==> src/rtl/mem_arb_pkg.sv <==
// Shared encodings and default widths for the memory bus arbiter.
package mem_arb_pkg;

    localparam int AW_DEF = 64;
    localparam int DW_DEF = 64;
    localparam int MW_DEF = DW_DEF / 8;

    typedef enum logic [1:0] {
        ST_IDLE = 2'd0,
        ST_REQ  = 2'd1,
        ST_RESP = 2'd2
    } state_e;

    typedef enum logic {
        OWN_IF  = 1'b0,
        OWN_MEM = 1'b1
    } owner_e;

endpackage

==> src/rtl/mem_arbiter_if.sv <==
// Memory bus port: request/grant/response handshake between arbiter (master) and memory (slave).
interface mem_arbiter_if
    import mem_arb_pkg::*;
#(
    parameter int AW = AW_DEF,
    parameter int DW = DW_DEF,
    parameter int MW = MW_DEF
) ();

    logic          req;
    logic          we;
    logic [AW-1:0] addr;
    logic [DW-1:0] wdata;
    logic [MW-1:0] wmask;
    logic          gnt;
    logic          rvalid;
    logic [DW-1:0] rdata;

    modport master (
        output req, we, addr, wdata, wmask,
        input  gnt, rvalid, rdata
    );

    modport slave (
        input  req, we, addr, wdata, wmask,
        output gnt, rvalid, rdata
    );

endinterface

==> src/rtl/mem_arb_pick.sv <==
// Combinational winner select between fetch and MEM requesters.
// MEM_ARBITER_RR_EN selects round-robin; otherwise MEM has fixed priority.
module mem_arb_pick
    import mem_arb_pkg::*;
(
    input  logic   if_req_i,
    input  logic   mem_req_i,
    input  owner_e last_owner_i,
    input  logic   blk_if_i,
    input  logic   blk_mem_i,
    output logic   valid_o,
    output owner_e owner_o
);

    logic if_v;
    logic mem_v;

    // A requester whose done pulse is in flight still holds a stale request.
    assign if_v  = if_req_i  & ~blk_if_i;
    assign mem_v = mem_req_i & ~blk_mem_i;

`ifdef MEM_ARBITER_RR_EN
    always_comb begin
        valid_o = if_v | mem_v;
        owner_o = OWN_IF;
        if (if_v && mem_v) begin
            owner_o = (last_owner_i == OWN_MEM) ? OWN_IF : OWN_MEM;
        end else if (mem_v) begin
            owner_o = OWN_MEM;
        end
    end
`else
    logic unused_last_owner;
    assign unused_last_owner = last_owner_i;

    always_comb begin
        valid_o = if_v | mem_v;
        owner_o = OWN_IF;
        if (mem_v) begin
            owner_o = OWN_MEM;
        end
    end
`endif

endmodule

==> src/rtl/mem_arbiter.sv <==
// Shares one memory bus port between instruction fetch and the MEM stage, one transaction at a time.
// Optional round-robin arbitration via MEM_ARBITER_RR_EN (default: fixed MEM priority).
module mem_arbiter
    import mem_arb_pkg::*;
#(
    parameter int AW = AW_DEF,
    parameter int DW = DW_DEF,
    parameter int MW = MW_DEF
) (
    input  logic          clk,
    input  logic          rst,

    input  logic          if_req_i,
    input  logic [AW-1:0] if_addr_i,
    output logic [DW-1:0] if_rdata_o,
    output logic          if_done_o,

    input  logic          mem_ren_i,
    input  logic [AW-1:0] mem_raddr_i,
    input  logic          mem_wen_i,
    input  logic [AW-1:0] mem_waddr_i,
    input  logic [DW-1:0] mem_wdata_i,
    input  logic [MW-1:0] mem_wmask_i,
    output logic [DW-1:0] mem_rdata_o,
    output logic          mem_done_o,

    mem_arbiter_if.master bus,

    output logic          stall_if_o,
    output logic          stall_mem_o
);

    state_e        state_q,     state_d;
    owner_e        owner_q,     owner_d;
    logic          bus_req_q,   bus_req_d;
    logic          bus_we_q,    bus_we_d;
    logic [AW-1:0] bus_addr_q,  bus_addr_d;
    logic [DW-1:0] bus_wdata_q, bus_wdata_d;
    logic [MW-1:0] bus_wmask_q, bus_wmask_d;
    logic [DW-1:0] if_rdata_q,  if_rdata_d;
    logic [DW-1:0] mem_rdata_q, mem_rdata_d;
    logic          if_done_q,   if_done_d;
    logic          mem_done_q,  mem_done_d;

    logic   mem_req;
    logic   pick_valid;
    owner_e pick_owner;
    owner_e last_owner;

`ifdef MEM_ARBITER_RR_EN
    owner_e last_owner_q, last_owner_d;
    assign last_owner = last_owner_q;
`else
    assign last_owner = OWN_IF;
`endif

    assign mem_req = mem_ren_i | mem_wen_i;

    mem_arb_pick u_pick (
        .if_req_i     (if_req_i),
        .mem_req_i    (mem_req),
        .last_owner_i (last_owner),
        .blk_if_i     (if_done_q),
        .blk_mem_i    (mem_done_q),
        .valid_o      (pick_valid),
        .owner_o      (pick_owner)
    );

    always_comb begin
        state_d     = state_q;
        owner_d     = owner_q;
        bus_req_d   = bus_req_q;
        bus_we_d    = bus_we_q;
        bus_addr_d  = bus_addr_q;
        bus_wdata_d = bus_wdata_q;
        bus_wmask_d = bus_wmask_q;
        if_rdata_d  = if_rdata_q;
        mem_rdata_d = mem_rdata_q;
        if_done_d   = 1'b0;
        mem_done_d  = 1'b0;
`ifdef MEM_ARBITER_RR_EN
        last_owner_d = last_owner_q;
`endif

        case (state_q)
            ST_IDLE: begin
                if (pick_valid) begin
                    if (pick_owner == OWN_MEM && mem_wen_i && mem_wmask_i == '0) begin
                        // Empty write mask: complete locally without touching the bus.
                        mem_done_d = 1'b1;
`ifdef MEM_ARBITER_RR_EN
                        last_owner_d = OWN_MEM;
`endif
                    end else begin
                        owner_d   = pick_owner;
                        bus_req_d = 1'b1;
                        state_d   = ST_REQ;
                        if (pick_owner == OWN_MEM) begin
                            // Write wins when both ren and wen are set.
                            bus_we_d    = mem_wen_i;
                            bus_addr_d  = mem_wen_i ? mem_waddr_i : mem_raddr_i;
                            bus_wdata_d = mem_wen_i ? mem_wdata_i : '0;
                            bus_wmask_d = mem_wen_i ? mem_wmask_i : '0;
                        end else begin
                            bus_we_d    = 1'b0;
                            bus_addr_d  = if_addr_i;
                            bus_wdata_d = '0;
                            bus_wmask_d = '0;
                        end
                    end
                end
            end

            ST_REQ: begin
                if (bus.gnt) begin
                    bus_req_d = 1'b0;
                    state_d   = ST_RESP;
                end
            end

            ST_RESP: begin
                if (bus.rvalid) begin
                    state_d = ST_IDLE;
`ifdef MEM_ARBITER_RR_EN
                    last_owner_d = owner_q;
`endif
                    if (owner_q == OWN_IF) begin
                        if_rdata_d = bus.rdata;
                        if_done_d  = 1'b1;
                    end else begin
                        mem_done_d = 1'b1;
                        if (!bus_we_q) begin
                            mem_rdata_d = bus.rdata;
                        end
                    end
                end
            end

            default: state_d = ST_IDLE;
        endcase
    end

    always_ff @(posedge clk or negedge rst) begin
        if (!rst) begin
            state_q     <= ST_IDLE;
            owner_q     <= OWN_IF;
            bus_req_q   <= 1'b0;
            bus_we_q    <= 1'b0;
            bus_addr_q  <= '0;
            bus_wdata_q <= '0;
            bus_wmask_q <= '0;
            if_rdata_q  <= '0;
            mem_rdata_q <= '0;
            if_done_q   <= 1'b0;
            mem_done_q  <= 1'b0;
`ifdef MEM_ARBITER_RR_EN
            last_owner_q <= OWN_IF;
`endif
        end else begin
            state_q     <= state_d;
            owner_q     <= owner_d;
            bus_req_q   <= bus_req_d;
            bus_we_q    <= bus_we_d;
            bus_addr_q  <= bus_addr_d;
            bus_wdata_q <= bus_wdata_d;
            bus_wmask_q <= bus_wmask_d;
            if_rdata_q  <= if_rdata_d;
            mem_rdata_q <= mem_rdata_d;
            if_done_q   <= if_done_d;
            mem_done_q  <= mem_done_d;
`ifdef MEM_ARBITER_RR_EN
            last_owner_q <= last_owner_d;
`endif
        end
    end

    assign bus.req   = bus_req_q;
    assign bus.we    = bus_we_q;
    assign bus.addr  = bus_addr_q;
    assign bus.wdata = bus_wdata_q;
    assign bus.wmask = bus_wmask_q;

    assign if_rdata_o  = if_rdata_q;
    assign if_done_o   = if_done_q;
    assign mem_rdata_o = mem_rdata_q;
    assign mem_done_o  = mem_done_q;

    assign stall_if_o  = if_req_i & ~if_done_q;
    assign stall_mem_o = mem_req & ~mem_done_q;

endmodule

==> src/flat_wrapper.sv <==
// flat-port wrapper written by rule: the top's interface ports become plain ports
module mem_arbiter_flat import mem_arb_pkg::*;
#(
    parameter int AW = AW_DEF,
    parameter int DW = DW_DEF,
    parameter int MW = MW_DEF
)
  (clk, rst, if_req_i, if_addr_i, if_rdata_o, if_done_o, mem_ren_i, mem_raddr_i, mem_wen_i, mem_waddr_i, mem_wdata_i, mem_wmask_i, mem_rdata_o, mem_done_o, stall_if_o, stall_mem_o, bus_req, bus_we, bus_addr, bus_wdata, bus_wmask, bus_gnt, bus_rvalid, bus_rdata);
  mem_arbiter_if #(.AW(AW), .DW(DW), .MW(MW)) bus_i ();
  input  logic clk;
  input  logic rst;
  input  logic if_req_i;
  input  logic [AW-1:0] if_addr_i;
  output logic [DW-1:0] if_rdata_o;
  output logic if_done_o;
  input  logic mem_ren_i;
  input  logic [AW-1:0] mem_raddr_i;
  input  logic mem_wen_i;
  input  logic [AW-1:0] mem_waddr_i;
  input  logic [DW-1:0] mem_wdata_i;
  input  logic [MW-1:0] mem_wmask_i;
  output logic [DW-1:0] mem_rdata_o;
  output logic mem_done_o;
  output logic stall_if_o;
  output logic stall_mem_o;
  output wire logic [$bits(bus_i.req)-1:0] bus_req;
  output wire logic [$bits(bus_i.we)-1:0] bus_we;
  output wire logic [$bits(bus_i.addr)-1:0] bus_addr;
  output wire logic [$bits(bus_i.wdata)-1:0] bus_wdata;
  output wire logic [$bits(bus_i.wmask)-1:0] bus_wmask;
  input wire logic [$bits(bus_i.gnt)-1:0] bus_gnt;
  input wire logic [$bits(bus_i.rvalid)-1:0] bus_rvalid;
  input wire logic [$bits(bus_i.rdata)-1:0] bus_rdata;
  assign bus_req = bus_i.req;
  assign bus_we = bus_i.we;
  assign bus_addr = bus_i.addr;
  assign bus_wdata = bus_i.wdata;
  assign bus_wmask = bus_i.wmask;
  assign bus_i.gnt = bus_gnt;
  assign bus_i.rvalid = bus_rvalid;
  assign bus_i.rdata = bus_rdata;
  mem_arbiter #(.AW(AW), .DW(DW), .MW(MW)) u_core (.clk(clk), .rst(rst), .if_req_i(if_req_i), .if_addr_i(if_addr_i), .if_rdata_o(if_rdata_o), .if_done_o(if_done_o), .mem_ren_i(mem_ren_i), .mem_raddr_i(mem_raddr_i), .mem_wen_i(mem_wen_i), .mem_waddr_i(mem_waddr_i), .mem_wdata_i(mem_wdata_i), .mem_wmask_i(mem_wmask_i), .mem_rdata_o(mem_rdata_o), .mem_done_o(mem_done_o), .bus(bus_i), .stall_if_o(stall_if_o), .stall_mem_o(stall_mem_o));
endmodule
==> config.mk <==
export PLATFORM = asap7
export DESIGN_NAME = mem_arbiter_flat
export DESIGN_NICKNAME = d
export VERILOG_FILES = /design/src/rtl/mem_arb_pkg.sv /design/src/rtl/mem_arbiter_if.sv /design/src/rtl/mem_arb_pick.sv /design/src/rtl/mem_arbiter.sv /design/src/flat_wrapper.sv
export SDC_FILE = /design/constraint.sdc
export NUM_CORES = 1
export LEC_CHECK = 0
export ABC_AREA = 0
export BUFFER_PORTS_ARGS = -buffer_cell BUFx3_ASAP7_75t_R
export CORE_AREA = 1.5 1.5 21.2 21.4
export CORNER = TC
export CTS_BUF_LIST = BUFx16f_ASAP7_75t_R
export CTS_CLUSTER_SIZE = 16
export DETAILED_ROUTE_END_ITERATION = 10
export DIE_AREA = 0 0 22.7 22.9
export PLACE_DENSITY = 0.81
export RECOVER_POWER = 25
export SYNTH_ARGS = -nofsm -noshare
export SYNTH_HDL_FRONTEND = slang
export SYNTH_HIERARCHICAL = 1
export SYNTH_MINIMUM_KEEP_SIZE = 0
export SYNTH_SLANG_ARGS = --single-unit
export TNS_END_PERCENT = 30
==> constraint.sdc <==
# times in ps, capacitances in fF
create_clock -name clk -period 506 [get_ports clk]
set_input_delay 126.5 -clock clk [delete_from_list [all_inputs] [get_ports clk]]
set_output_delay 126.5 -clock clk [all_outputs]
set_load 1 [all_outputs]
==> impl_results.md, run 1 <==
* Outcome: finished, violations left
* Failing checks: max-slew violations
* DRT antenna net count at 0
* Fin cells at 2,349
* Core area at 387 sq um
* R2R Path Start: u_core/mem_done_o$_DFF_PN0_
* Hold crit path type: reg -> reg
* Worst vdd ir at approximately 4200 uV
* Number of global-route vias before repair at 14.8k
* Final Skew at 5.50 ps
* WL M4 at 1010 microns
* Routed WL at 5700 microns
* M3 wire len at 2520 microns
* TritonRoute pass-1 iters at 4
* #FFs+latches synth at 271
* Starting Density at 50.1%
* CTS Hold Bufs at 0
* Rows at 73
* Clock transition at the registers of the reported paths at 13 ps
* RSZ-0062 raised after global routing: false
* CP Max Fanout at 136
* Gr usage total at 12.8%
* Slew HR at -2.53%
* Final period util at 76.0%
* Placement Cell Area at 258 sq um
* Clock root cell: BUFx16f
* CP Capture Type: register
* Placed Cells at 2,326
* Die width at 22.7 microns
* Total power draw at 3.43 mW
* CTS Sinks at approximately 270
* M2 wire length at roughly 1700 microns
* Post-route setup TNS at 0 ps
* Most common cell after layout, fill and taps aside: BUFx3
* Setup-failing EPs final at 0
* Final Hold Viols at 0
* Max-slew violations at 26
* Maximum root-to-sink buffer count at 3
* Seq/Total Area, Yosys at between 50% and 60%
* Synth warn at 34
* Critical Path Source: mem_wen_i
* Detail Placement HPWL at 4550 microns
* Chip Height at 22.9 microns
* Worst-Margin Slew at 328 ps
* Pwr dens at approximately 13,000 nW/um^2
* Post-place setup slack at roughly 84 ps
* Cell Area, Synth at 194 sq um
* Vias per Instance at 6.68
* ANT cells at 0
* Fraction of layout cells with a size suffix above 1 at 42.6%
* Synth cell types at 28
* Via Count at 15.7k
* Final Worst Setup Slack at 121 ps
* DRC at 0
* CTS tree: built
* Area grow syn2layout at 36.3%
* CP Launch Type: input port
* Initial drt markers at 442
* Syn avg cell area at 0.141 sq um
* Final nets at 2,538
* Critical path arrival at 432 ps
* Final critical path time including I/O delays and setup at roughly 380 ps
* Port Buffer Count at 604
* WP data required at 553 ps
* CTS buffer count at 20
* Highest-count cells in the layout ignoring fill and taps: BUFx3, INVx1, DFFASRHQNx1, TIEHIx1, NAND2x1
* Post-CTS setup buffers at 0
* Die Footprint at 520 sq um
* GPL Wtd Cong at 0.616
* Average wire per standard cell at 2.43 microns
* Critical hold path startpoint: u_core/bus.req$_DFFE_PN0P_
* Resize count post-CTS at 0
* First-pass GRT wire length at 8430 microns
* Critical path type: in -> reg
* Leakage at slightly below 200 nW
* Largest net degree at the start of global routing at between 100 and 150
* Post-layout instance area at 265 sq um
* CTS H-tree lvls at 1
* GRT overflow at 0
* Max Clk Rate at 2600 MHz
* Number of cells produced by synthesis at roughly 1.4k
* Max cap viols at 0
* Top Ports at 605
* Clock Latency Late Sink at between 70 and 80 ps
flip-flops by register name, summed over array words and instances (netlist names):
signal              cells
u_core/bus.req          1
u_core/bus.wmask        8
u_core/mem_rdata_o     64
u_core/bus.we           1
u_core/if_rdata_o      64
u_core/mem_done_o       1
u_core/state_q          2
u_core/bus.addr        64
u_core/if_done_o        1
u_core/owner_q          1
u_core/bus.wdata       64
cell usage after synthesis:
cell type / n / area (sq um)
AND2x2: 3 / 0.262
AND3x1: 3 / 0.262
AND4x1: 2 / 0.204
AO21x1: 65 / 5.69
AO22x2: 73 / 10.6
AO32x1: 47 / 5.48
AO32x2: 18 / 2.36
AOI22x1: 1 / 0.146
BUFx2: 68 / 4.96
BUFx3: 15 / 1.31
BUFx4f: 4 / 0.467
BUFx6f: 7 / 1.02
DFFASRHQNx1: 271 / 103
INVx1: 338 / 14.8
INVx2: 1 / 0.0583
NAND2x1: 194 / 17.0
NAND2x2: 1 / 0.146
NOR2x1: 65 / 5.69
OA21x2: 192 / 19.6
OA31x2: 1 / 0.219
OAI21x1: 2 / 0.233
OR2x2: 3 / 0.262
OR3x1: 1 / 0.0875
OR3x2: 1 / 0.102
OR4x1: 3 / 0.306
OR5x1: 1 / 0.117
TIEHIx1: 1 / 0.0437
TIELOx1: 1 / 0.0437
cells by family (layout without fill, tap and decap cells):
| kind of cell | count (synthesis) | count (layout) | share of synthesized area [%] |
|---|---|---|---|
| buffers and inverters | 433 | 985 | 11.6 |
| AO/OA/AOI/OAI | 399 | 399 | 22.8 |
| AND/OR/NAND/NOR | 277 | 277 | 12.6 |
| flip-flops | 271 | 271 | 52.9 |
| other | 2 | 271 | 0.0450 |
report_power, final:
part           leakage, nW  internal (mW)  switching (mW)
clock network         10.8          0.285           0.221
registers             46.9           1.10           0.168
logic                  135          0.944           0.716
worst paths after layout:
| path | to | slack [ps] | cells past startpoint |
|---|---|---|---|
| min reg2reg | u_core/bus.req$_DFFE_PN0P_ | 57 | 1 |
| max in group asynchronous | u_core/bus.wdata[28]$_DFFE_PN0P_ | 172 | 3 |
| max | u_core/bus.wdata[32]$_DFFE_PN0P_ | 121 | 8 |
| max reg2reg | u_core/bus.wdata[32]$_DFFE_PN0P_ | 136 | 8 |
| min in group asynchronous | u_core/mem_rdata_o[41]$_DFFE_PN0P_ | 87 | 1 |
| min | u_core/bus.req$_DFFE_PN0P_ | 57 | 1 |
layer usage:
layer  global-route usage [%]  share of wire [%]
M2                       26.0                 30
M3                       23.4                 44
M4                       8.64                 18
M5                       5.64                7.7
M6                          0                  0
M7                          0                  0
critical path: stages:
cell and delay (ps):
BUFx4 22, OR2x2 23, AND2x2 26, NAND2x1 18, OR3x2 43, NAND2x2 16
BUFx10 42, AO22x2 54
cell type report:
type / count / area, sq um
sequential: 271 / 103
timing repair buffer: 624 / 55.4
tap: 146 / 4.26
tie: 271 / 11.9
clock inverter: 1 / 0.0437
fill: 2004 / 123
multi-input combinational: 676 / 68.8
inverter: 339 / 14.8
clock buffer: 21 / 6.74
stage by stage:
| stage | hold WS [ps] | util (%) |
|---|---|---|
| 2_1_floorplan | 54.9 | - |
| 5_1_grt | 61.1 | 68.3 |
| 6_report | 56.8 | 68.3 |
| 4_1_cts | 58.1 | 68.2 |
| 3_5_place_dp | 58.4 | 66.5 |
| 3_3_place_gp | 59.0 | 66.5 |
(Power assumes the default switching activity.)
==> run 2: changes to the inputs <==
==> constraint.sdc (replaced) <==
# times in ps, capacitances in fF
create_clock -name clk -period 380 [get_ports clk]
set_input_delay 95 -clock clk [delete_from_list [all_inputs] [get_ports clk]]
set_output_delay 95 -clock clk [all_outputs]
set_load 1 [all_outputs]
==> run 2 against run 1 <==
Net effect:
- final area increased by 0.90%
- the flow still finishes with violations (max-slew violations)
- combinational power rose by 34%
- global-route usage about the same
- largest cell class unchanged
- critical endpoint is now u_core/bus.addr[21]$_DFFE_PN0P_
- largest power group unchanged
- via count shrank 0.36%
- first-iteration DRC count up 4.5%
- clock power rose by 33%
- power rose by 34%
- flip-flop and latch count is the same
- final cell count is 0.98% higher
- clock skew up 0.40 ps
==> impl_results.md, run 2 (synthesis results as in run 1) <==
* Sw frac at 32.0% (was 32.2%)
* Max Clk Rate at 3090 MHz
* Post-layout util at 68.9% (was 68.3%)
* Post-CTS setup buffers at 0 (unchanged)
* Die width at 22.7 microns (unchanged)
* Fill cells at 1,939 (was 2,004)
* TritonRoute pass-1 iters at 4 (unchanged)
* Power share of the clock group at 14.6% (was 14.7%)
* Gr usage total at 12.8% (about the same)
* Maximum root-to-sink buffer count at 3 (unchanged)
* Critical path arrival at 373 ps (was 432 ps)
* DRC at 0 (unchanged)
* Hold crit path type: in -> reg (was reg -> reg)
* CP Capture Type: register (unchanged)
* M2 wire length at 1770 microns (was 1740 microns)
* Final nets at 2,561 (was 2,538)
* Seq pwr share at 36.7% (was 36.9%)
* Final period util at a little under nine tenths
* Clock transition at the registers of the reported paths at 13 ps (about the same)
* Leakage at 198 nW (was 193 nW)
* Chip Height at 22.9 microns (unchanged)
* Internal power at 3.12 mW (was 2.33 mW)
* CTS tree: built (unchanged)
* Worst Reg-to-Reg Cells at 6 (was 8)
* CP Launch Type: register (was input port)
* CP Max Fanout at 98 (was 136)
* Number of global-route vias before repair at 14.7k (was 14.8k)
* Crit path max-delay cell type: DFFASRHQNx1 (was AO22x2)
* Outcome: finished, violations left (unchanged)
* R2R Path Start: u_core/mem_done_o$_DFF_PN0_ (unchanged)
* Critical Path Source: u_core/mem_done_o$_DFF_PN0_ (was mem_wen_i)
* Final Hold Viols at 0 (unchanged)
* Final critical path time including I/O delays and setup at 323 ps
* Critical path type: reg -> reg (was in -> reg)
* Most Used Layer, Global Route: M2 (unchanged)
* Logic pwr share at 48.6% (was 48.4%)
* Initial drt markers at 462 (was 442)
* RSZ-0062 raised after global routing: false (unchanged)
* Setup-failing EPs final at 0 (unchanged)
* Max cap viols at 0 (unchanged)
* M3 Usage GRT at 22.9% (was 23.4%)
* M3 wire len at 2440 microns (was 2520 microns)
* Routed WL at 5700 microns (about the same)
* Max-slew violations at 44 (was 26)
* Largest stage delay on the critical path at 59 ps (was 54 ps)
* Port Buffer Count at 604 (unchanged)
* GPL Wtd Cong at 0.599 (was 0.616)
* Fraction of layout cells with a size suffix above 1 at 43.2% (was 42.6%)
* First-pass GRT wire length at 8440 microns (was 8430 microns)
* Multi-input gate area at 68.8 sq um (unchanged)
* CTS Hold Bufs at 0 (unchanged)
* Rows at 73 (unchanged)
* Vias per Instance at 6.59 (was 6.68)
* Failing checks: max-slew violations (unchanged)
* CTS H-tree lvls at 1 (unchanged)
* DRT antenna net count at 0 (unchanged)
* Register Area at 103 sq um (unchanged)
* Area grow syn2layout at 37.5% (was 36.3%)
* GR Util M4 at 8.69% (was 8.64%)
* WL M4 at 1020 microns (was 1010 microns)
* Via Count at 15.6k (was 15.7k)
* Highest-count cells in the layout ignoring fill and taps: BUFx3, INVx1, DFFASRHQNx1, TIEHIx1, NAND2x1 (unchanged)
* CTS Sinks at 271 (unchanged)
* Average wire per standard cell at 2.40 microns (was 2.43 microns)
* Critical path cell sequence: INVx1 > INVx2 > AND2x2 > BUFx6f > OA21x2 > AO32x2 (was BUFx4 > OR2x2 > AND2x2 > NAND2x1 > OR3x2 > NAND2x2 > BUFx10 > AO22x2)
* Detail Placement HPWL at 4620 microns (was 4550 microns)
* Worst R2R End: u_core/bus.addr[21]$_DFFE_PN0P_ (was u_core/bus.wdata[32]$_DFFE_PN0P_)
* CTS buffer count at 20 (unchanged)
* Slew HR at -3.73% (was -2.53%)
* GRT overflow at 0 (unchanged)
* Starting Density at 50.1% (unchanged)
* Pwr dens at 17,200 nW/um^2 (was 13,000 nW/um^2)
* Core area at 387 sq um (unchanged)
* Most common cell after layout, fill and taps aside: BUFx3 (unchanged)
* Hold EP: u_core/bus.wdata[34]$_DFFE_PN0P_ (was u_core/bus.req$_DFFE_PN0P_)
* Resize count post-CTS at 0 (unchanged)
* Clock Latency Late Sink at 70 ps (about the same)
* ANT cells at 0 (unchanged)
* Routing usage on M2 at 26.4% (was 26.0%)
* Final Skew at 5.90 ps (was 5.50 ps)
* Critical hold path startpoint: mem_wdata_i[34] (was u_core/bus.req$_DFFE_PN0P_)
* R2R setup slack at 57 ps (was 136 ps)
* WP data required at 429 ps (was 553 ps)
* Worst vdd ir at 5210 uV (was 4240 uV)
* Hold Path Stages at 2 (was 1)
* Worst-Margin Slew at 332 ps (was 328 ps)
* Sw Pwr at 1.47 mW (was 1.11 mW)
* Post-route setup TNS at 0 ps (unchanged)
* Clock root cell: BUFx16f (unchanged)
* Die Footprint at 520 sq um (unchanged)
* Largest net degree at the start of global routing at 126 (was 137)
* Top Ports at 605 (unchanged)
-- run 2: changes by cell type in the layout (fill, tap and decap cells not counted) --
cell	previous run	this run
BUFx6f	3	15
BUFx3	611	617
BUFx2	5	12
BUFx10	3	1
-- run 2: final cells by class --
class / instances / share of cell area, %
repair buffers: 647 / 21.6
clock buffers: 21 / 2.52
flip-flops and latches: 271 / 38.5
inverters: 339 / 5.56
multi-input cells: 676 / 25.8
well taps: 146 / 1.59
tie cells: 271 / 4.44
clock inverters: 1 / 0.0164
-- run 2: critical path, delay by kind of cell (launching register included) --
kind,cells,cell delay (ps)
AO/OA/AOI/OAI,2,80
buffers and inverters,3,81
flip-flops,1,59
AND/OR/NAND/NOR,1,27
-- run 2: routing by layer --
layer / part of all wire (%) / up-vias
M6: 0.12 / 0
M3: 43 / 1466
M2: 31 / 8059
M7: 0 / -
M1: - / 5748
M5: 8.2 / 12
M4: 18 / 355
-- run 2: stage by stage --
step | instances | setup slack, ps | hold WS (ps) | instance area (sq um) | total power [mW]
CTS | 2371 | 70.9 | 37.5 | 268 | 4.61
global route | 2372 | 49.2 | 39.0 | 267 | 4.76
global placement | 2349 | 12.9 | 59.6 | 261 | 3.91
floorplan | 1651 | 4.18 | 54.9 | 206 | 3.02
detailed placement | 2349 | 11.0 | 59.8 | 261 | 3.94
finish | 2372 | 56.7 | 42.0 | 267 | 4.59
-- run 2: power groups by stage --
stage	sequential [mW]	combinational [mW]	clock, mW
6_report	1.69	2.23	0.673
5_1_grt	1.71	2.34	0.703
4_1_cts	1.69	2.25	0.676
3_5_place_dp	1.70	2.24	0
3_3_place_gp	1.69	2.22	0
2_1_floorplan	1.67	1.35	0
-- run 2: how the worst max path moves through the flow --
stage	to	cells past startpoint
global placement	u_core/bus.addr[31]$_DFFE_PN0P_	8
detailed placement	u_core/bus.addr[29]$_DFFE_PN0P_	8
finish	u_core/bus.addr[21]$_DFFE_PN0P_	6
global route	u_core/bus.wdata[37]$_DFFE_PN0P_	8
CTS	u_core/mem_rdata_o[1]$_DFFE_PN0P_	5
floorplan	u_core/bus.wdata[0]$_DFFE_PN0P_	10
